This run uses the IHP SG13G2 PDK with a modified .lib file. The gates' delay, capacitance and power values were changed, so the results differ from those of the original IHP SG13G2. The other PDK files (.lef, .gds, wire RC) are unchanged.

### src/rtl/uart_pkg.sv
// Shared UART definitions: transmit state encoding, default bit period, line levels.
// Imported by the transmit serializer and its baud tick generator.
package uart_pkg;

    typedef enum logic [2:0] {
        IDLE,
        FETCH,
        START,
        DATA,
        PARITY,
        STOP
    } tx_state_e;

    // 100 MHz core clock at 115200 baud.
    localparam int CLKS_PER_BIT_DEFAULT = 868;

    localparam logic IDLE_LEVEL  = 1'b1;
    localparam logic START_LEVEL = 1'b0;

endpackage

### src/rtl/uart_baud_tick.sv
// Bit-period counter: bit_end_o pulses every CLKS_PER_BIT cycles, bit_pre_end_o one cycle earlier.
// Latency: combinational decode of the count register; clear_i holds the count at zero.
module uart_baud_tick #(
    parameter int CLKS_PER_BIT = 868
) (
    input  logic clk_i,
    input  logic reset_i,
    input  logic clear_i,
    output logic bit_end_o,
    output logic bit_pre_end_o
);

    localparam int CW = (CLKS_PER_BIT > 1) ? $clog2(CLKS_PER_BIT) : 1;
    localparam logic [CW-1:0] LAST_CNT = CW'(CLKS_PER_BIT - 1);
    localparam logic [CW-1:0] PRE_CNT  = CW'(CLKS_PER_BIT - 2);

    logic [CW-1:0] cnt_q, cnt_d;

    assign bit_end_o     = (cnt_q == LAST_CNT);
    assign bit_pre_end_o = (cnt_q == PRE_CNT);

    always_comb begin
        cnt_d = cnt_q + 1'b1;
        if (clear_i || bit_end_o) begin
            cnt_d = '0;
        end
    end

    always_ff @(posedge clk_i) begin
        if (reset_i) begin
            cnt_q <= '0;
        end else begin
            cnt_q <= cnt_d;
        end
    end

endmodule

### src/rtl/uart_tx_serializer.sv
// UART transmitter: pops bytes from the FIFO read port and shifts them out LSB first (start, data, stop).
// Latency: rd_req to byte_done is 1 + (1+DATA_BITS+STOP_BITS)*CLKS_PER_BIT cycles; all outputs registered.
// Backpressure: one pop per frame, only when tx_enable && !fifo_empty; optional parity bit via UART_TX_PARITY_EN.
module uart_tx_serializer
    import uart_pkg::*;
#(
    parameter int CLKS_PER_BIT = CLKS_PER_BIT_DEFAULT,
    parameter int DATA_BITS    = 8,
    parameter int STOP_BITS    = 1
) (
    input  logic       tx_clock,
    input  logic       reset,
    input  logic       tx_enable,
    input  logic       fifo_empty,
    input  logic [7:0] fifo_data,
    output logic       fifo_rd_req,
    output logic       tx_line,
    output logic       tx_busy,
    output logic       byte_done
);

    localparam logic [2:0] LAST_BIT  = 3'(DATA_BITS - 1);
    localparam logic [0:0] STOP_LAST = 1'(STOP_BITS - 1);

    tx_state_e            state_q, state_d;
    logic [DATA_BITS-1:0] shift_q, shift_d;
    logic [2:0]           bit_idx_q, bit_idx_d;
    logic [0:0]           stop_idx_q, stop_idx_d;
    logic                 rd_req_q, rd_req_d;
    logic                 tx_line_q, tx_line_d;
    logic                 busy_q, busy_d;
    logic                 done_q, done_d;
    logic                 bit_end, bit_pre_end;
    logic                 baud_clear;
    logic                 last_stop_next;
`ifdef UART_TX_PARITY_EN
    logic                 parity_q, parity_d;
`endif

    assign baud_clear = (state_q == IDLE) || (state_q == FETCH);

    uart_baud_tick #(
        .CLKS_PER_BIT(CLKS_PER_BIT)
    ) u_baud (
        .clk_i        (tx_clock),
        .reset_i      (reset),
        .clear_i      (baud_clear),
        .bit_end_o    (bit_end),
        .bit_pre_end_o(bit_pre_end)
    );

    // Outputs are registered, so the final stop cycle is recognised one cycle ahead.
    assign last_stop_next = (state_q == STOP) && bit_pre_end && (stop_idx_q == STOP_LAST);

    always_comb begin
        state_d    = state_q;
        shift_d    = shift_q;
        bit_idx_d  = bit_idx_q;
        stop_idx_d = stop_idx_q;
        rd_req_d   = 1'b0;
`ifdef UART_TX_PARITY_EN
        parity_d   = parity_q;
`endif
        case (state_q)
            IDLE: begin
                if (rd_req_q) begin
                    state_d = FETCH;
                end else if (tx_enable && !fifo_empty) begin
                    rd_req_d = 1'b1;
                end
            end
            FETCH: begin
                shift_d = fifo_data[DATA_BITS-1:0];
`ifdef UART_TX_PARITY_EN
                parity_d = ^fifo_data[DATA_BITS-1:0];
`endif
                state_d = START;
            end
            START: begin
                if (bit_end) begin
                    state_d   = DATA;
                    bit_idx_d = '0;
                end
            end
            DATA: begin
                if (bit_end) begin
                    if (bit_idx_q == LAST_BIT) begin
`ifdef UART_TX_PARITY_EN
                        state_d = PARITY;
`else
                        state_d = STOP;
`endif
                        stop_idx_d = '0;
                    end else begin
                        bit_idx_d = bit_idx_q + 3'd1;
                        shift_d   = shift_q >> 1;
                    end
                end
            end
`ifdef UART_TX_PARITY_EN
            PARITY: begin
                if (bit_end) begin
                    state_d    = STOP;
                    stop_idx_d = '0;
                end
            end
`endif
            STOP: begin
                if (last_stop_next) begin
                    rd_req_d = tx_enable && !fifo_empty;
                end
                if (bit_end) begin
                    if (stop_idx_q == STOP_LAST) begin
                        state_d = rd_req_q ? FETCH : IDLE;
                    end else begin
                        stop_idx_d = stop_idx_q + 1'b1;
                    end
                end
            end
            default: state_d = IDLE;
        endcase

        busy_d = (state_d != IDLE);
        done_d = last_stop_next;
        case (state_d)
            START:   tx_line_d = START_LEVEL;
            DATA:    tx_line_d = shift_d[0];
`ifdef UART_TX_PARITY_EN
            PARITY:  tx_line_d = parity_d;
`endif
            default: tx_line_d = IDLE_LEVEL;
        endcase
    end

    always_ff @(posedge tx_clock) begin
        if (reset) begin
            state_q    <= IDLE;
            shift_q    <= '0;
            bit_idx_q  <= '0;
            stop_idx_q <= '0;
            rd_req_q   <= 1'b0;
            tx_line_q  <= IDLE_LEVEL;
            busy_q     <= 1'b0;
            done_q     <= 1'b0;
`ifdef UART_TX_PARITY_EN
            parity_q   <= 1'b0;
`endif
        end else begin
            state_q    <= state_d;
            shift_q    <= shift_d;
            bit_idx_q  <= bit_idx_d;
            stop_idx_q <= stop_idx_d;
            rd_req_q   <= rd_req_d;
            tx_line_q  <= tx_line_d;
            busy_q     <= busy_d;
            done_q     <= done_d;
`ifdef UART_TX_PARITY_EN
            parity_q   <= parity_d;
`endif
        end
    end

    assign fifo_rd_req = rd_req_q;
    assign tx_line     = tx_line_q;
    assign tx_busy     = busy_q;
    assign byte_done   = done_q;

endmodule
### config.mk
export PLATFORM = ihp-sg13g2
export DESIGN_NAME = uart_tx_serializer
export DESIGN_NICKNAME = d
export VERILOG_FILES = /design/src/rtl/uart_pkg.sv /design/src/rtl/uart_baud_tick.sv /design/src/rtl/uart_tx_serializer.sv
export SDC_FILE = /design/constraint.sdc
export NUM_CORES = 1
export LEC_CHECK = 0
export BUFFER_PORTS_ARGS = -buffer_cell sg13g2_buf_2
export CAP_MARGIN = 20
export CORE_MARGIN = 22
export CORE_UTILIZATION = 57
export CTS_BUF_LIST = sg13g2_buf_4 sg13g2_buf_8 sg13g2_buf_16
export DETAILED_ROUTE_END_ITERATION = 10
export LIB_FILES = /design/modified/sg13g2_stdcell_typ_1p20V_25C.lib
export PLACE_DENSITY = 0.8
export SETUP_SLACK_MARGIN = 0.05
export SLEW_MARGIN = 25
export SYNTH_ARGS = -nofsm -noshare
export SYNTH_HDL_FRONTEND = slang
export SYNTH_SLANG_ARGS = --single-unit
### constraint.sdc
create_clock -name tx_clock -period 1.8 [get_ports tx_clock]
set_input_delay 0.09 -clock tx_clock [delete_from_list [all_inputs] [get_ports tx_clock]]
set_output_delay 0.09 -clock tx_clock [all_outputs]
set_load 0.02 [all_outputs]
### ihp-sg13g2_excerpts/config.mk
# Some lines of ihp-sg13g2/config.mk
# A value set with ?= is a default, which the design's own settings replace.
export DONT_USE_CELLS += \
sg13g2_lgcp_1 \
sg13g2_sighold \
sg13g2_slgcp_1 \
sg13g2_dfrbp_2
export IO_PLACER_V ?= Metal2
export IO_PLACER_H ?= Metal3
export MIN_ROUTING_LAYER    ?= Metal2
export MAX_ROUTING_LAYER    ?= Metal5
### ihp-sg13g2_excerpts/tech.lef
# Some lines of ihp-sg13g2/lef/sg13g2_tech.lef
LAYER Metal1
  TYPE ROUTING ;
  DIRECTION HORIZONTAL ;
  PITCH 0.42 ;
  WIDTH 0.16 ;
END Metal1
LAYER Metal2
  TYPE ROUTING ;
  DIRECTION VERTICAL ;
  PITCH 0.48 ;
  WIDTH 0.20 ;
END Metal2
LAYER Metal3
  TYPE ROUTING ;
  DIRECTION HORIZONTAL ;
  PITCH 0.42 ;
  WIDTH 0.20 ;
END Metal3
LAYER Metal4
  TYPE ROUTING ;
  DIRECTION VERTICAL ;
  PITCH 0.48 ;
  WIDTH 0.20 ;
END Metal4
LAYER Metal5
  TYPE ROUTING ;
  DIRECTION HORIZONTAL ;
  PITCH 0.42 ;
  WIDTH 0.20 ;
END Metal5
# Some lines of ihp-sg13g2/lef/sg13g2_stdcell.lef
SITE CoreSite
  CLASS CORE ;
  SIZE 0.48 BY 3.78 ;
END CoreSite
### ihp-sg13g2_excerpts/setRC.tcl
# Some lines of ihp-sg13g2/setRC.tcl
# Resistance in kohm and capacitance in pF, per um of wire. Final timing uses extracted values instead.
set_layer_rc -layer Metal2 -resistance 2.53519E-03 -capacitance 1.69121E-04
set_layer_rc -layer Metal3 -resistance 1.54329E-03 -capacitance 1.82832E-04
set_layer_rc -layer Metal4 -resistance 6.31424E-04 -capacitance 1.66454E-04
set_layer_rc -layer Metal5 -resistance 6.84051E-04 -capacitance 8.57431E-05
set_wire_rc -signal -resistance 2.07259E-03 -capacitance 1.73072E-04
set_wire_rc -clock -resistance 2.48603E-03 -capacitance 1.44812E-04
### ihp-sg13g2_excerpts/modified/cells.lib
/* modified .lib (not the original values) */
/* An excerpt, not the whole library; the values are the modified ones that the flow read. It holds,
   for a selection of cell families, the type with the most instances after synthesis of run 1. Some
   cells of the worst setup path after layout of run 1 are included. Delay tables are given for some
   arcs of that path, cut to the rows and columns near its slews and loads. The other tables are
   samples, cut to their first index points. Other cells, attributes and tables are omitted. */
/* /design/modified/sg13g2_stdcell_typ_1p20V_25C.lib (modified) */
library (sg13g2_stdcell_typ_1p20V_25C) {
  delay_model : table_lookup;
  capacitive_load_unit (1,pf);
  leakage_power_unit : "1pW";
  time_unit : "1ns";
  voltage_unit : "1V";
  input_threshold_pct_fall : 50;
  input_threshold_pct_rise : 50;
  nom_voltage : 1.2;
  output_threshold_pct_fall : 50;
  output_threshold_pct_rise : 50;
  slew_lower_threshold_pct_fall : 20;
  slew_lower_threshold_pct_rise : 20;
  slew_upper_threshold_pct_fall : 80;
  slew_upper_threshold_pct_rise : 80;
  power_lut_template (POWER_7x7ds1) {
    variable_1 : input_transition_time;
    variable_2 : total_output_net_capacitance;
  }
  lu_table_template (TIMING_DELAY_7x7ds1) {
    variable_1 : input_net_transition;
    variable_2 : total_output_net_capacitance;
  }
  power_lut_template (passive_POWER_7x1ds1) {
    variable_1 : input_transition_time;
  }
  cell (sg13g2_a21oi_2) {
    area : 14.5152;
    pin (Y) {
      direction : "output";
      function : "!((A1*A2)+B1)";
      timing () {
        related_pin : "A1";
        timing_sense : negative_unate;
        timing_type : combinational;
        cell_fall (TIMING_DELAY_7x7ds1) {
          index_1 ("0.174, 0.3294");
          index_2 ("0.001, 0.0468");
          values ( \
            "0.107285, 0.28261", \
            "0.138251, 0.360253" \
          );
        }
      }
    }
    pin (A1) {
      direction : "input";
      capacitance : 0.00697565;
    }
    pin (A2) {
      direction : "input";
      capacitance : 0.00729634;
    }
    pin (B1) {
      direction : "input";
      capacitance : 0.00676813;
    }
  }
  cell (sg13g2_a22oi_1) {
    area : 10.8486;
    cell_leakage_power : 79.153;
    pin (Y) {
      direction : "output";
      function : "!((A1*A2)+(B1*B2))";
    }
    pin (A1) {
      direction : "input";
      capacitance : 0.00372433;
    }
    pin (A2) {
      direction : "input";
      capacitance : 0.00371483;
    }
    pin (B1) {
      direction : "input";
      capacitance : 0.00364544;
    }
    pin (B2) {
      direction : "input";
      capacitance : 0.00361847;
    }
  }
  cell (sg13g2_and4_1) {
    area : 14.5152;
    cell_leakage_power : 78.9927;
    pin (X) {
      direction : "output";
      function : "(A*B*C*D)";
      timing () {
        related_pin : "A";
        timing_sense : positive_unate;
        timing_type : combinational;
        cell_rise (TIMING_DELAY_7x7ds1) {
          index_1 ("0.0186, 0.0966");
          index_2 ("0.001, 0.0234");
          values ( \
            "0.11037, 0.19075", \
            "0.139544, 0.220591" \
          );
        }
      }
    }
    pin (A) {
      direction : "input";
      capacitance : 0.00265414;
    }
    pin (B) {
      direction : "input";
      capacitance : 0.00279528;
    }
    pin (C) {
      direction : "input";
      capacitance : 0.00279013;
    }
    pin (D) {
      direction : "input";
      capacitance : 0.00279905;
    }
  }
  cell (sg13g2_buf_1) {
    area : 7.2576;
    cell_leakage_power : 103.698;
    pin (X) {
      direction : "output";
      function : "A";
      timing () {
        related_pin : "A";
        timing_sense : positive_unate;
        timing_type : combinational;
        cell_fall (TIMING_DELAY_7x7ds1) {
          index_1 ("0.0186, 0.0966, 0.174");
          index_2 ("0.001, 0.0234, 0.039");
          values ( \
            "0.0558602, 0.114364, 0.15134", \
            "0.0906102, 0.150664, 0.18771", \
            "0.111746, 0.173272, 0.210433" \
          );
        }
      }
    }
    pin (A) {
      direction : "input";
      capacitance : 0.00176544;
    }
  }
  cell (sg13g2_dfrbpq_1) {
    area : 48.9888;
    cell_leakage_power : 331.835;
    pin (Q) {
      direction : "output";
      function : "IQ";
      timing () {
        related_pin : "CLK";
        timing_sense : non_unate;
        timing_type : rising_edge;
        cell_fall (TIMING_DELAY_7x7ds1) {
          index_1 ("0.0186, 0.0966, 0.174");
          index_2 ("0.001, 0.0234");
          values ( \
            "0.195942, 0.26558", \
            "0.243705, 0.313503", \
            "0.275815, 0.345576" \
          );
        }
      }
    }
    pin (CLK) {
      direction : "input";
      capacitance : 0.00268659;
      internal_power () {
        rise_power (passive_POWER_7x1ds1) {
          index_1 ("0.0186, 0.0966, 0.174");
          values ( \
            "0.0181168, 0.0174832, 0.0175265" \
          );
        }
      }
    }
    pin (D) {
      direction : "input";
      capacitance : 0.00137703;
    }
    pin (RESET_B) {
      direction : "input";
      capacitance : 0.00493406;
    }
    ff (IQ,IQN) {
      clear : "RESET_B'";
      clocked_on : "CLK";
      next_state : "D";
    }
  }
  cell (sg13g2_inv_1) {
    area : 5.4432;
    cell_leakage_power : 70.5636;
    pin (Y) {
      direction : "output";
      function : "!(A)";
      timing () {
        related_pin : "A";
        timing_sense : negative_unate;
        timing_type : combinational;
        cell_rise (TIMING_DELAY_7x7ds1) {
          index_1 ("0.0186, 0.0966, 0.174");
          index_2 ("0.001, 0.0234");
          values ( \
            "0.0316696, 0.130741", \
            "0.0613434, 0.196164", \
            "0.0761673, 0.247986" \
          );
        }
      }
    }
    pin (A) {
      direction : "input";
      capacitance : 0.00275275;
    }
  }
  cell (sg13g2_mux2_1) {
    area : 18.144;
    cell_leakage_power : 214.315;
    pin (X) {
      direction : "output";
      function : "(!S*A0)+(S*A1)";
      timing () {
        related_pin : "A0";
        timing_sense : positive_unate;
        timing_type : combinational;
        cell_rise (TIMING_DELAY_7x7ds1) {
          index_1 ("0.0186, 0.0966");
          index_2 ("0.001, 0.0234, 0.039");
          values ( \
            "0.110423, 0.209128, 0.27117", \
            "0.16006, 0.25923, 0.321407" \
          );
        }
      }
    }
    pin (A0) {
      direction : "input";
      capacitance : 0.00286397;
    }
    pin (A1) {
      direction : "input";
      capacitance : 0.00297115;
    }
    pin (S) {
      direction : "input";
      capacitance : 0.00520182;
    }
  }
  cell (sg13g2_nand2_1) {
    area : 7.2576;
    cell_leakage_power : 49.5598;
    pin (Y) {
      direction : "output";
      function : "!(A*B)";
      timing () {
        related_pin : "A";
        timing_sense : negative_unate;
        timing_type : combinational;
        cell_rise (TIMING_DELAY_7x7ds1) {
          index_1 ("0.0186, 0.0966, 0.174");
          index_2 ("0.001, 0.0234");
          values ( \
            "0.0293062, 0.11205", \
            "0.0563802, 0.167072", \
            "0.0698913, 0.210667" \
          );
        }
      }
      internal_power () {
        related_pin : "B";
        rise_power (POWER_7x7ds1) {
          index_1 ("0.0186, 0.0966");
          index_2 ("0.001, 0.0234, 0.039");
          values ( \
            "0.00201406, 0.00216639, 0.00214091", \
            "0.00185655, 0.00202584, 0.0020312" \
          );
        }
      }
    }
    pin (A) {
      direction : "input";
      capacitance : 0.00303023;
    }
    pin (B) {
      direction : "input";
      capacitance : 0.00312703;
    }
  }
  cell (sg13g2_nor2_1) {
    area : 7.2576;
    cell_leakage_power : 81.265;
    pin (Y) {
      direction : "output";
      function : "!(A+B)";
      internal_power () {
        related_pin : "B";
        rise_power (POWER_7x7ds1) {
          index_1 ("0.0186, 0.0966");
          index_2 ("0.001, 0.0234");
          values ( \
            "0.00240467, 0.00285444", \
            "0.00231487, 0.00258177" \
          );
        }
      }
    }
    pin (A) {
      direction : "input";
      capacitance : 0.00243254;
    }
    pin (B) {
      direction : "input";
      capacitance : 0.00233525;
    }
  }
  cell (sg13g2_nor4_2) {
    area : 21.7728;
    pin (Y) {
      direction : "output";
      function : "!(A+B+C+D)";
      timing () {
        related_pin : "A";
        timing_sense : negative_unate;
        timing_type : combinational;
        cell_rise (TIMING_DELAY_7x7ds1) {
          index_1 ("0.0186, 0.0966, 0.174");
          index_2 ("0.001, 0.0468");
          values ( \
            "0.0967475, 0.335919", \
            "0.118894, 0.358544", \
            "0.133383, 0.375539" \
          );
        }
      }
    }
    pin (A) {
      direction : "input";
      capacitance : 0.0046071;
    }
    pin (B) {
      direction : "input";
      capacitance : 0.00457373;
    }
    pin (C) {
      direction : "input";
      capacitance : 0.00453765;
    }
    pin (D) {
      direction : "input";
      capacitance : 0.00442718;
    }
  }
  cell (sg13g2_o21ai_1) {
    area : 9.072;
    cell_leakage_power : 108.91;
    pin (Y) {
      direction : "output";
      function : "!((A1+A2)*B1)";
      timing () {
        related_pin : "A2";
        timing_sense : negative_unate;
        timing_type : combinational;
        cell_fall (TIMING_DELAY_7x7ds1) {
          index_1 ("0.0966, 0.174");
          index_2 ("0.001, 0.0234, 0.039");
          values ( \
            "0.0775813, 0.209239, 0.289859", \
            "0.0933364, 0.245088, 0.32953" \
          );
        }
      }
    }
    pin (A1) {
      direction : "input";
      capacitance : 0.00293325;
    }
    pin (A2) {
      direction : "input";
      capacitance : 0.00290632;
    }
    pin (B1) {
      direction : "input";
      capacitance : 0.00279238;
    }
  }
  cell (sg13g2_or2_1) {
    area : 9.072;
    cell_leakage_power : 128.682;
    pin (X) {
      direction : "output";
      function : "(A+B)";
      timing () {
        related_pin : "A";
        timing_sense : positive_unate;
        timing_type : combinational;
        cell_fall (TIMING_DELAY_7x7ds1) {
          index_1 ("0.0186, 0.0966");
          index_2 ("0.001, 0.0234, 0.039");
          values ( \
            "0.127965, 0.217179, 0.266898", \
            "0.168481, 0.25883, 0.308593" \
          );
        }
      }
    }
    pin (A) {
      direction : "input";
      capacitance : 0.00234531;
    }
    pin (B) {
      direction : "input";
      capacitance : 0.00218226;
    }
  }
  cell (sg13g2_tiehi) {
    area : 7.2576;
    cell_leakage_power : 32.517;
    pin (L_HI) {
      direction : "output";
      function : "1";
    }
  }
  cell (sg13g2_xnor2_1) {
    area : 14.5152;
    cell_leakage_power : 124.651;
    pin (Y) {
      direction : "output";
      function : "!(A^B)";
      timing () {
        related_pin : "A";
        timing_sense : non_unate;
        timing_type : combinational;
        cell_rise (TIMING_DELAY_7x7ds1) {
          index_1 ("0.0186, 0.0966, 0.174");
          index_2 ("0.001, 0.0234, 0.039");
          values ( \
            "0.0799623, 0.27403, 0.40623", \
            "0.120449, 0.321317, 0.454052", \
            "0.145599, 0.362159, 0.496041" \
          );
        }
      }
    }
    pin (A) {
      direction : "input";
      capacitance : 0.00624019;
    }
    pin (B) {
      direction : "input";
      capacitance : 0.00564802;
    }
  }
}
(results with the modified .lib)
* The excerpt's cells in the synthesized netlist of run 1 *
instances and area
  cell                           number  area of all instances (sq um)
  dfrbpq_1                       28      1371.7
  nor2_1                         17      123.4
  nand2_1                        14      101.6
  o21ai_1                        10      90.7
  buf_1                          9       65.3
  a22oi_1                        7       75.9
  inv_1                          7       38.1
  xnor2_1                        5       72.6
  and4_1                         3       43.5
  or2_1                          3       27.2
  nor4_2                         1       21.8
  mux2_1                         1       18.1
  a21oi_2                        1       14.5
  tiehi                          1       7.3
  types not in the excerpt (11)  43      457.2
  all cells                      150     2529.0

* Worst setup path after layout of run 1, arc by arc *
With extracted wires. A load is pins plus wire; the timer also models wire resistance, so a delay can differ from the table's value at that load.

launch
  path type = register to register
  clock arrival at the launching flip-flop = 0.2037 ns

arcs
  cell      arc       edges         input wire delay (ns)  input transition (ns)  load capacitance (pF)  cell delay (ns)
  dfrbpq_1  CLK to Q  rise to fall  0.0000                 0.0537                 0.0182                 0.2709
  or2_1     A to X    fall to fall  0.0001                 0.0808                 0.0056                 0.1789
  nor4_2    A to Y    fall to rise  0.0000                 0.0491                 0.0277                 0.2447
  a21oi_2   A1 to Y   rise to fall  0.0003                 0.2469                 0.0237                 0.2196
  buf_1     A to X    fall to fall  0.0002                 0.1602                 0.0198                 0.1592
  a22oi_1   A2 to Y   fall to rise  0.0001                 0.0760                 0.0103                 0.1847
  o21ai_1   A2 to Y   rise to fall  0.0002                 0.1696                 0.0038                 0.1115

end of the path
  arrival time = 1.5741 ns
  data required time = 1.8410 ns
  setup slack = 0.2669 ns

(results with the modified .lib)
==> results of run 1 <==
[final cells by class]
class | count | area [µm²]
timing repair buffer | 22 | 187
sequential | 28 | 1370
multi-input combinational | 105 | 1050
clock buffer | 5 | 72.6
tie | 28 | 203
fill | 212 | 1340
inverter | 7 | 38.1
[cells in the mapped netlist, types with 6 or more instances]
cell,n,area share (%)
nor2_1,17,4.9
a22oi_1,7,3.0
nor3_1,6,2.2
dfrbpq_1,28,54
buf_1,9,2.6
nand2_1,14,4.0
inv_1,7,1.5
o21ai_1,10,3.6
a21oi_1,6,2.2
nor2b_1,6,2.2
[layer usage]
| layer | vias to the layer above | routed length (µm) | part of all wire (%) |
|---|---|---|---|
| Metal5 | - | 0 | 0 |
| Metal1 | 601 | - | - |
| Metal2 | 479 | 1980 | 50 |
| Metal3 | 25 | 1830 | 46 |
| Metal4 | 0 | 160 | 4.0 |
[cells by family (layout without fill, tap and decap cells)]
logic type | after synthesis | in the layout
flip-flops | 28 | 28
AND/OR/NAND/NOR | 64 | 64
AO/OA/AOI/OAI | 31 | 31
buffers and inverters | 16 | 34
other | 1 | 28
XOR/XNOR | 9 | 9
multiplexers | 1 | 1
[cell usage in the layout (no fill, tap or decap), drive strengths merged]
| cell | Yosys | layout |
|---|---|---|
| inv | 7 | 7 |
| xor2 | 4 | 4 |
| or2 | 3 | 3 |
| mux2 | 1 | 1 |
| and3 | 2 | 2 |
| tiehi | 1 | 28 |
| dfrbpq | 28 | 28 |
| nand2 | 14 | 14 |
| a221oi | 5 | 5 |
| a21oi | 7 | 7 |
| xnor2 | 5 | 5 |
| a22oi | 7 | 7 |
| and2 | 2 | 2 |
| nor2b | 6 | 6 |
| nor4 | 1 | 1 |
| nand2b | 5 | 5 |
| nor2 | 17 | 17 |
| nor3 | 6 | 6 |
| a21o | 2 | 2 |
| o21ai | 10 | 10 |
| nand3 | 3 | 3 |
| buf | 9 | 27 |
| and4 | 3 | 3 |
| nand4 | 2 | 2 |
[sequential cells by signal, summed over array words and instances (netlist names)]
register and count:
shift_q 8, tx_line 1, u_baud.cnt_q 10, byte_done 1
fifo_rd_req 1, bit_idx_q 3, state_q 3, tx_busy 1
[worst max-delay path: cells and delay by family (launching register included)]
family / cells / cell delay, ns
AOI/OAI and AO/OA: 3 / 0.51
and+or+nand+nor: 2 / 0.42
DFF: 1 / 0.27
buffers and inverters: 1 / 0.16
[report_power, final]
part	total (mW)	internal (mW)	switching, mW
clock network	0.249	0.132	0.117
logic	0.0471	0.0219	0.0252
registers	1.39	1.39	0.00364
[final timing paths]
path                                      to  slack, ns  cells past startpoint
worst min-delay path            bit_idx_q[0]       0.06                      2
worst max-delay path              shift_q[3]       0.27                      6
worst min register to register  bit_idx_q[1]       0.40                      2
worst max register to register    shift_q[3]       0.27                      6
==> flow_summary_export.csv, run 1 <==
group,metric,value,unit
run_status,status,"complete, no violations",
place,dp.cells,190,
synth,ys_ff_latch,28,
worst_setup_path,endpoint_kind,"flop",
place,port_buffers,15,
place,place.gp.congestion,0.520,
worst_setup_path,crit_fanout,6,
floorplanning,row_count,17,
clocking,htree_num_levels,2,
place,place_area,0.00285,mm²
floorplanning,io-pin-count,16,
pwr,peakVddDrop,3100,µV
place,dp_hpwl,3.22,mm
route,totalWireLength,3.97,mm
finish,final_nets,209,
clocking,post-cts-setup-buffers,0,
global_route,grt_max_degree,9,
worst_setup_path,required,1.84,ns
route,drc,0,
finish,fin_area,0.00292,mm²
clocking,clkSinkCount,28,
global_route,grt_pass1_vias,1133,
synth,ys_types,25,
worst_setup_path,max_stage_delay,0.27,ns
timing,hold_viol,0,
place,pre_cts_ws,0.300,ns
clocking,cts_resized,0,
route,wl_per_cell,20.3,µm
route,postRouteAntennaNets,0,
timing,setup_viol,0,
global_route,overflow,0,
global_route,antenna_found_initial,0,
worst_hold_path,hold_class,"in2reg",
synth,synthCells,150,
worst_hold_path,holdCritStartpoint,"reset",
route,first_pass_iters,4,
timing,slew_viol_final,0,
global_route,metal2_usage,12.7,%
global_route,grtUsagemetal4,0,%
synth,synth_comb_area_leader,"simple AND/OR/NAND/NOR gates",
synth,synth_flop_cell,"dfrbpq_1",
finish,post_route_cells_drive_above_1_share,11.3,%
clocking,clock_latency,0.20,ns
clocking,numCtsBuffers,5,
route,drt-initial-drc-count,59,
timing,clock_skew,0.00677,ns
timing,post-route-period-util,85.2,%
global_route,grt.total_usage,4.90,%
floorplanning,die_x,111,µm
worst_setup_path,crit_chain,"or2_1 -> nor4_2 -> a21oi_2 -> buf_1 -> a22oi_1 -> o21ai_1",
clocking,cts_tree,"built",
worst_setup_path,start_kind,"flop",
worst_setup_path,r2r-start,"u_baud.cnt_q[3]",
synth,yosys-mux-area-fraction,0.717,%
clocking,cts-root-buf,"buf_4",
finish,stdcell_count,195,
clocking,clockBufferDepth,2,
job,maxCapViolCount,0,
route,vias,1105,
finish,antenna_cells,0,
finish,final_util,68.6,%
timing,fin_tns_setup,0,ns
global_route,grt_pass1_wl,6.62,mm
worst_setup_path,crit_start,"u_baud.cnt_q[3]",
timing,worstMarginPinSlew,0.350,ns
synth,synthXorXnorAreaFrac,5.17,%
floorplanning,dieHeight,111,µm
pwr,total_power,1.69,mW
timing,rsz0062_at_grt,"false",
synth,synth_compound_area_share,13.2,%
floorplanning,nWellTaps,0,
floorplanning,die_area,0.0122,mm²
route,vias_per_cell,5.67,
timing,layout_setup_ws,0.267,ns
floorplanning,start_util,59.4,%
timing,layout_min_cycle_time,1.53,ns
synth,yosysWarnings,1,
worst_setup_path,critPathKind,"reg2reg",
global_route,grt_busiest_layer,"Metal2",
synth,avgSynthCellArea,16.9,µm²
timing,drv_fanout,0,
timing,fin_hold_ws,0.0584,ns
timing,fmax,0.652,GHz
floorplanning,coreArea,0.00426,mm²
worst_setup_path,arrival,1.57,ns
clocking,clkTransAtPathRegs,0.05,ns
synth,synth-simple-area-share,22.3,%
pwr,powerDensity,578,mW/mm²
synth,syn_area,0.00253,mm²
clocking,cts_hold_buf,0,
synth,yosysSeqAreaShare,54.2,%
timing,slew-limit-headroom,86.0,%
pwr,p_leak,57.9,nW
global_route,use_metal3,7.55,%
worst_setup_path,cp_slowest_cell,"dfrbpq_1",
finish,area_growth,15.4,%
(Power assumes the default switching activity.)
==> run 2, diff against run 1 <==
--- a/config.mk
+++ b/config.mk
@@ -8,11 +8,12 @@
 export BUFFER_PORTS_ARGS = -buffer_cell sg13g2_buf_2
 export CAP_MARGIN = 20
 export CORE_MARGIN = 22
-export CORE_UTILIZATION = 57
+export CORE_UTILIZATION = 45
 export CTS_BUF_LIST = sg13g2_buf_4 sg13g2_buf_8 sg13g2_buf_16
 export DETAILED_ROUTE_END_ITERATION = 10
+export GPL_TIMING_DRIVEN = 0
 export LIB_FILES = /design/modified/sg13g2_stdcell_typ_1p20V_25C.lib
-export PLACE_DENSITY = 0.8
+export PLACE_DENSITY = 0.65
 export SETUP_SLACK_MARGIN = 0.05
 export SLEW_MARGIN = 25
 export SYNTH_ARGS = -nofsm -noshare
(results with the modified .lib)
==> run 2 against run 1 <==
- cell area increased by 1.5%
- first-iteration DRC count increased by 6.8%
- utilization decreased by 13 points
- global-route usage decreased by 0.75 points
- maximum frequency decreased by 4.7%
==> flow_summary_export.csv, run 2 (same netlist as run 1, synthesis figures left out) <==
group,metric,value,unit
run_status,status,"complete, no violations",
global_route,grt_pass1_vias,1132,
pwr,p_sw,146,µW
worst_setup_path,r2r-start,"u_baud.cnt_q[3]",
finish,final_util,55.1,%
clocking,clkSinkCount,28,
place,pre_cts_ws,0.168,ns
clocking,clkTransAtPathRegs,0.05,ns
global_route,grt_pass1_wl,6.53,mm
clocking,numCtsBuffers,5,
floorplanning,die_area,0.0142,mm²
finish,area_growth,17.1,%
place,place.gp.congestion,0.497,
route,wl_metal3,1.76,mm
route,first_pass_iters,4,
worst_setup_path,start_kind,"flop",
route,vias_per_cell,5.58,
route,drt-initial-drc-count,63,
worst_hold_path,min_to,"shift_q[1]",
timing,fin_tns_setup,0,ns
timing,layout_setup_ws,0.191,ns
worst_setup_path,required,1.83,ns
route,postRouteAntennaNets,0,
floorplanning,nWellTaps,0,
timing,post-route-period-util,89.4,%
finish,final_nets,215,
worst_setup_path,endpoint_kind,"flop",
finish,layout_common_cells,"28 x dfrbpq_1, 28 x tiehi, 17 x nor2_1",
worst_hold_path,hold_depth,3,
worst_hold_path,holdCritStartpoint,"fifo_data[1]",
worst_setup_path,critPathKind,"reg2reg",
timing,fin_hold_ws,0.0764,ns
finish,top_regs,"u_baud.cnt_q (10), shift_q (8)",
worst_hold_path,hold_class,"in2reg",
route,drt-metal2-wl,2.04,mm
floorplanning,coreArea,0.00538,mm²
place,port_buffers,14,
timing,setup_viol,0,
finish,top_register,"u_baud.cnt_q",
finish,antenna_cells,0,
clocking,clock_latency,0.20,ns
floorplanning,row_count,19,
finish,largest_reg_flops,10,
global_route,grt.total_usage,4.15,%
worst_setup_path,crit_fanout,6,
route,wl_metal4,149,µm
clocking,cts_tree,"built",
timing,clock_skew,0.00324,ns
global_route,antenna_found_initial,0,
clocking,cts-root-buf,"buf_4",
timing,drv_fanout,0,
floorplanning,io-pin-count,16,
route,wl_per_cell,19.6,µm
pwr,p_seq_share,82.4,%
pwr,cellInternalPower,1.54,mW
route,drc,0,
worst_setup_path,max_stage_delay,0.29,ns
pwr,peakVddDrop,2750,µV
route,totalWireLength,3.95,mm
worst_setup_path,cp_slowest_cell,"nor2b_1",
worst_setup_path,rr_worst_depth,5,
worst_setup_path,r2r_slack,0.19,ns
finish,fin_area,0.00296,mm²
timing,fmax,0.622,GHz
worst_setup_path,arrival,1.64,ns
pwr,powerDensity,570,mW/mm²
place,place_area,0.00288,mm²
timing,slew-limit-headroom,86.7,%
clocking,clockBufferDepth,2,
pwr,clkPwrFrac,14.8,%
floorplanning,die_x,119,µm
floorplanning,dieHeight,119,µm
floorplanning,start_util,47.0,%
clocking,cts_resized,0,
global_route,overflow,0,
job,maxCapViolCount,0,
timing,worstMarginPinSlew,0.332,ns
worst_setup_path,crit_chain,"or2_1 -> nor4_2 -> nor2b_1 -> a221oi_1 -> o21ai_1",
place,dp_hpwl,3.00,mm
clocking,htree_num_levels,2,
route,vias,1122,
timing,rsz0062_at_grt,"false",
timing,slew_viol_final,0,
pwr,sw_frac_of_total,8.65,%
pwr,p_leak,92.5,nW
pwr,combPwrFrac,2.9,%
worst_setup_path,rr_endpoint,"tx_line",
global_route,grt_max_degree,9,
finish,post_route_cells_drive_above_1_share,10.9,%
timing,layout_min_cycle_time,1.61,ns
timing,hold_viol,0,
==> run 2: metal layers <==
layer / share of wire [%] / up-vias / GRT usage (%)
Metal3: 45 / 35 / 6.50
Metal4: 3.8 / 0 / 0
Metal5: 0 / - / 0
Metal1: - / 614 / -
Metal2: 52 / 473 / 10.6
==> run 2: cell type report <==
class                           instances  area (µm²)
Buffer                                  9        65.3
Timing Repair Buffer                   19         165
Tie cell                               28         203
Sequential cell                        28        1370
Inverter                                7        38.1
Clock buffer                            5        72.6
Fill cell                             331        2410
Multi-Input combinational cell        105        1050
==> run 2: critical path: cells and delay by family, from the launching register on <==
kind,cells,cell delay [ns]
AND/OR/NAND/NOR,3,0.75
AO/OA/AOI/OAI,2,0.43
flip-flops,1,0.26
==> run 2: power groups by stage <==
stage	combinational [mW]	sequential [mW]	clock, mW
finish	0.0484	1.39	0.249
global route	0.0541	1.39	0.272
CTS	0.0477	1.39	0.255
detailed placement	0.0474	1.41	0
global placement	0.0452	1.41	0
floorplan	0.0276	1.41	0
==> run 2: worst max path at each step <==
stage | from | to | slack [ns] | cells after the start
after floorplan | u_baud.cnt_q[2] | tx_line | 0.41 | 5
after global placement | u_baud.cnt_q[2] | tx_line | 0.17 | 5
after detailed placement | u_baud.cnt_q[2] | tx_line | 0.17 | 5
after CTS | u_baud.cnt_q[3] | tx_line | 0.14 | 5
after global routing | u_baud.cnt_q[3] | tx_line | 0.05 | 5
final | u_baud.cnt_q[3] | tx_line | 0.19 | 5
==> run 2: timing repair <==
action                     CTS  global route
setup buffers                0             1
setup endpoints to repair    0             1
hold buffers                 0             0
==> run 2: through the flow <==
| step | power (mW) | cells |
|---|---|---|
| finish | 1.69 | 201 |
| detailed placement | 1.46 | 195 |
| floorplan | 1.44 | 177 |
| CTS | 1.69 | 200 |
| global route | 1.71 | 201 |
| global placement | 1.45 | 191 |
==> run 3, diff against run 2 <==
--- a/config.mk
+++ b/config.mk
@@ -7,6 +7,7 @@
 export LEC_CHECK = 0
 export BUFFER_PORTS_ARGS = -buffer_cell sg13g2_buf_2
 export CAP_MARGIN = 20
+export CORE_ASPECT_RATIO = 0.75
 export CORE_MARGIN = 22
 export CORE_UTILIZATION = 45
 export CTS_BUF_LIST = sg13g2_buf_4 sg13g2_buf_8 sg13g2_buf_16
(results with the modified .lib)
==> run 3 against run 2 <==
- highest routed layer unchanged
- sequential power barely moved
- total power increased by 0.63%
- via count is 0.45% lower
- flip-flop and latch count unchanged
- global-route usage rose by 0.13 points
- utilization increased by 1.8 points
==> flow_summary_export.csv, run 3 (same netlist as run 1, synthesis figures left out) <==
group,metric,value,unit
worst_setup_path,critPathKind,"reg2reg",
global_route,grt_max_degree,9,
finish,final_nets,216,
worst_setup_path,crit_buf_inv,1,
job,maxCapViolCount,0,
floorplanning,die_area,0.0142,mm²
clocking,cts_tree,"built",
pwr,total_power,1.70,mW
global_route,grt_pass1_wl,6.95,mm
place,dp_hpwl,3.20,mm
finish,antenna_cells,0,
finish,largest_reg_flops,10,
timing,slew_viol_final,0,
floorplanning,io-pin-count,16,
worst_setup_path,start_kind,"flop",
floorplanning,dieHeight,109,µm
global_route,grt.total_usage,4.28,%
floorplanning,coreArea,0.00523,mm²
place,place.gp.congestion,0.495,
route,vias,1117,
worst_setup_path,cp.depth,6,
clocking,clockBufferDepth,2,
timing,worstMarginPinSlew,0.334,ns
timing,slew-limit-headroom,86.7,%
worst_setup_path,max_stage_delay,0.28,ns
finish,top_regs,"u_baud.cnt_q (10), shift_q (8)",
route,postRouteAntennaNets,0,
clocking,cts-root-buf,"buf_4",
worst_setup_path,arrival,1.57,ns
worst_setup_path,rr_worst_depth,6,
finish,area_growth,17.6,%
finish,layout_common_cells,"28 x dfrbpq_1, 28 x tiehi, 17 x nor2_1",
timing,drv_fanout,0,
finish,post_route_cells_drive_above_1_share,11.4,%
run_status,status,"complete, no violations",
worst_setup_path,required,1.82,ns
place,port_buffers,14,
timing,rsz0062_at_grt,"false",
worst_setup_path,r2r_slack,0.25,ns
timing,setup_viol,0,
timing,hold_viol,0,
worst_setup_path,crit_family,"simple AND/OR/NAND/NOR gates",
clocking,clock_latency,0.21,ns
route,wl_per_cell,20.7,µm
finish,fillers,300,
timing,clock_skew,0.00386,ns
clocking,cts_hold_buf,0,
finish,stdcell_count,202,
global_route,grt_pass1_vias,1170,
route,drt-initial-drc-count,88,
timing,post-route-period-util,86.0,%
pwr,peakVddDrop,4620,µV
pwr,p_leak,88.4,nW
route,vias_per_cell,5.53,
worst_hold_path,hold_class,"in2reg",
clocking,htree_num_levels,2,
finish,top_register,"u_baud.cnt_q",
clocking,numCtsBuffers,5,
timing,fin_tns_setup,0,ns
timing,layout_min_cycle_time,1.55,ns
clocking,clkTransAtPathRegs,0.05,ns
route,drc,0,
worst_setup_path,crit_chain,"or2_1 -> nor4_2 -> and4_1 -> buf_1 -> a22oi_1 -> o21ai_1",
timing,fmax,0.646,GHz
place,dp.cells,195,
route,totalWireLength,4.18,mm
floorplanning,die_x,131,µm
global_route,overflow,0,
pwr,powerDensity,571,mW/mm²
floorplanning,start_util,48.4,%
worst_setup_path,crit_fanout,6,
global_route,antenna_found_initial,0,
worst_setup_path,endpoint_kind,"flop",
worst_hold_path,hold_depth,3,
floorplanning,nWellTaps,0,
route,first_pass_iters,4,
floorplanning,row_count,16,
worst_setup_path,cp_slowest_cell,"nor4_2",
clocking,clkSinkCount,28,
## run 3: cell count changes in the layout (fill, tap and decap cells not counted), sizes merged
cell / delta
buf: +1
## run 3: per-stage QoR
| stage | cell area, µm² | worst slack [ns] | hold slack [ns] | util [%] |
|---|---|---|---|---|
| floorplan | 2730 | 0.411 | 0.213 | - |
| global placement | 2850 | 0.177 | 0.285 | 54.6 |
| detailed placement | 2880 | 0.163 | 0.291 | 55.1 |
| CTS | 2950 | 0.120 | 0.0639 | 56.5 |
| global route | 2970 | 0.124 | 0.0672 | 56.9 |
| finish | 2970 | 0.252 | 0.0705 | 56.9 |
## run 3: what timing repair did
item / CTS / global route
setup endpoints to repair: 0 / 1
resized for setup: 0 / 1
setup buffers: 0 / 2
## run 3: worst min-delay path, delay by kind of cell
family | cells | cell delay (ns)
simple gates | 1 | 0.04
buf+inv | 1 | 0.06
compound gates | 1 | 0.05
## run 3: worst paths after layout
kind / startpoint / endpoint
worst max-delay path: u_baud.cnt_q[2] / shift_q[5]
worst min-delay path: fifo_data[2] / shift_q[2]
worst max register to register: u_baud.cnt_q[2] / shift_q[5]
worst min register to register: u_baud.cnt_q[0] / u_baud.cnt_q[0]
## run 3: final cells by class
| cell class | count | area, µm² | share of cell area [%] |
|---|---|---|---|
| flip-flops and latches | 28 | 1370 | 46.1 |
| multi-input cells | 105 | 1050 | 35.3 |
| tie cells | 28 | 203 | 6.83 |
| repair buffers | 20 | 172 | 5.80 |
| clock buffers | 5 | 72.6 | 2.44 |
| plain buffers | 9 | 65.3 | 2.20 |
| inverters | 7 | 38.1 | 1.28 |
## run 3: report_power, final
part           total (mW)  internal, mW  switching [mW]
sequential           1.39          1.39         0.00292
clock               0.261         0.133           0.128
combinational      0.0490        0.0225          0.0265
total                1.70          1.54           0.157
## run 3: metal layers
metal | wire, µm | up-vias | global-route usage, %
Metal5 | 0 | - | 0
Metal4 | 74 | 0 | 0
Metal3 | 2030 | 28 | 7.37
Metal2 | 2070 | 476 | 10.1
Metal1 | - | 613 | -
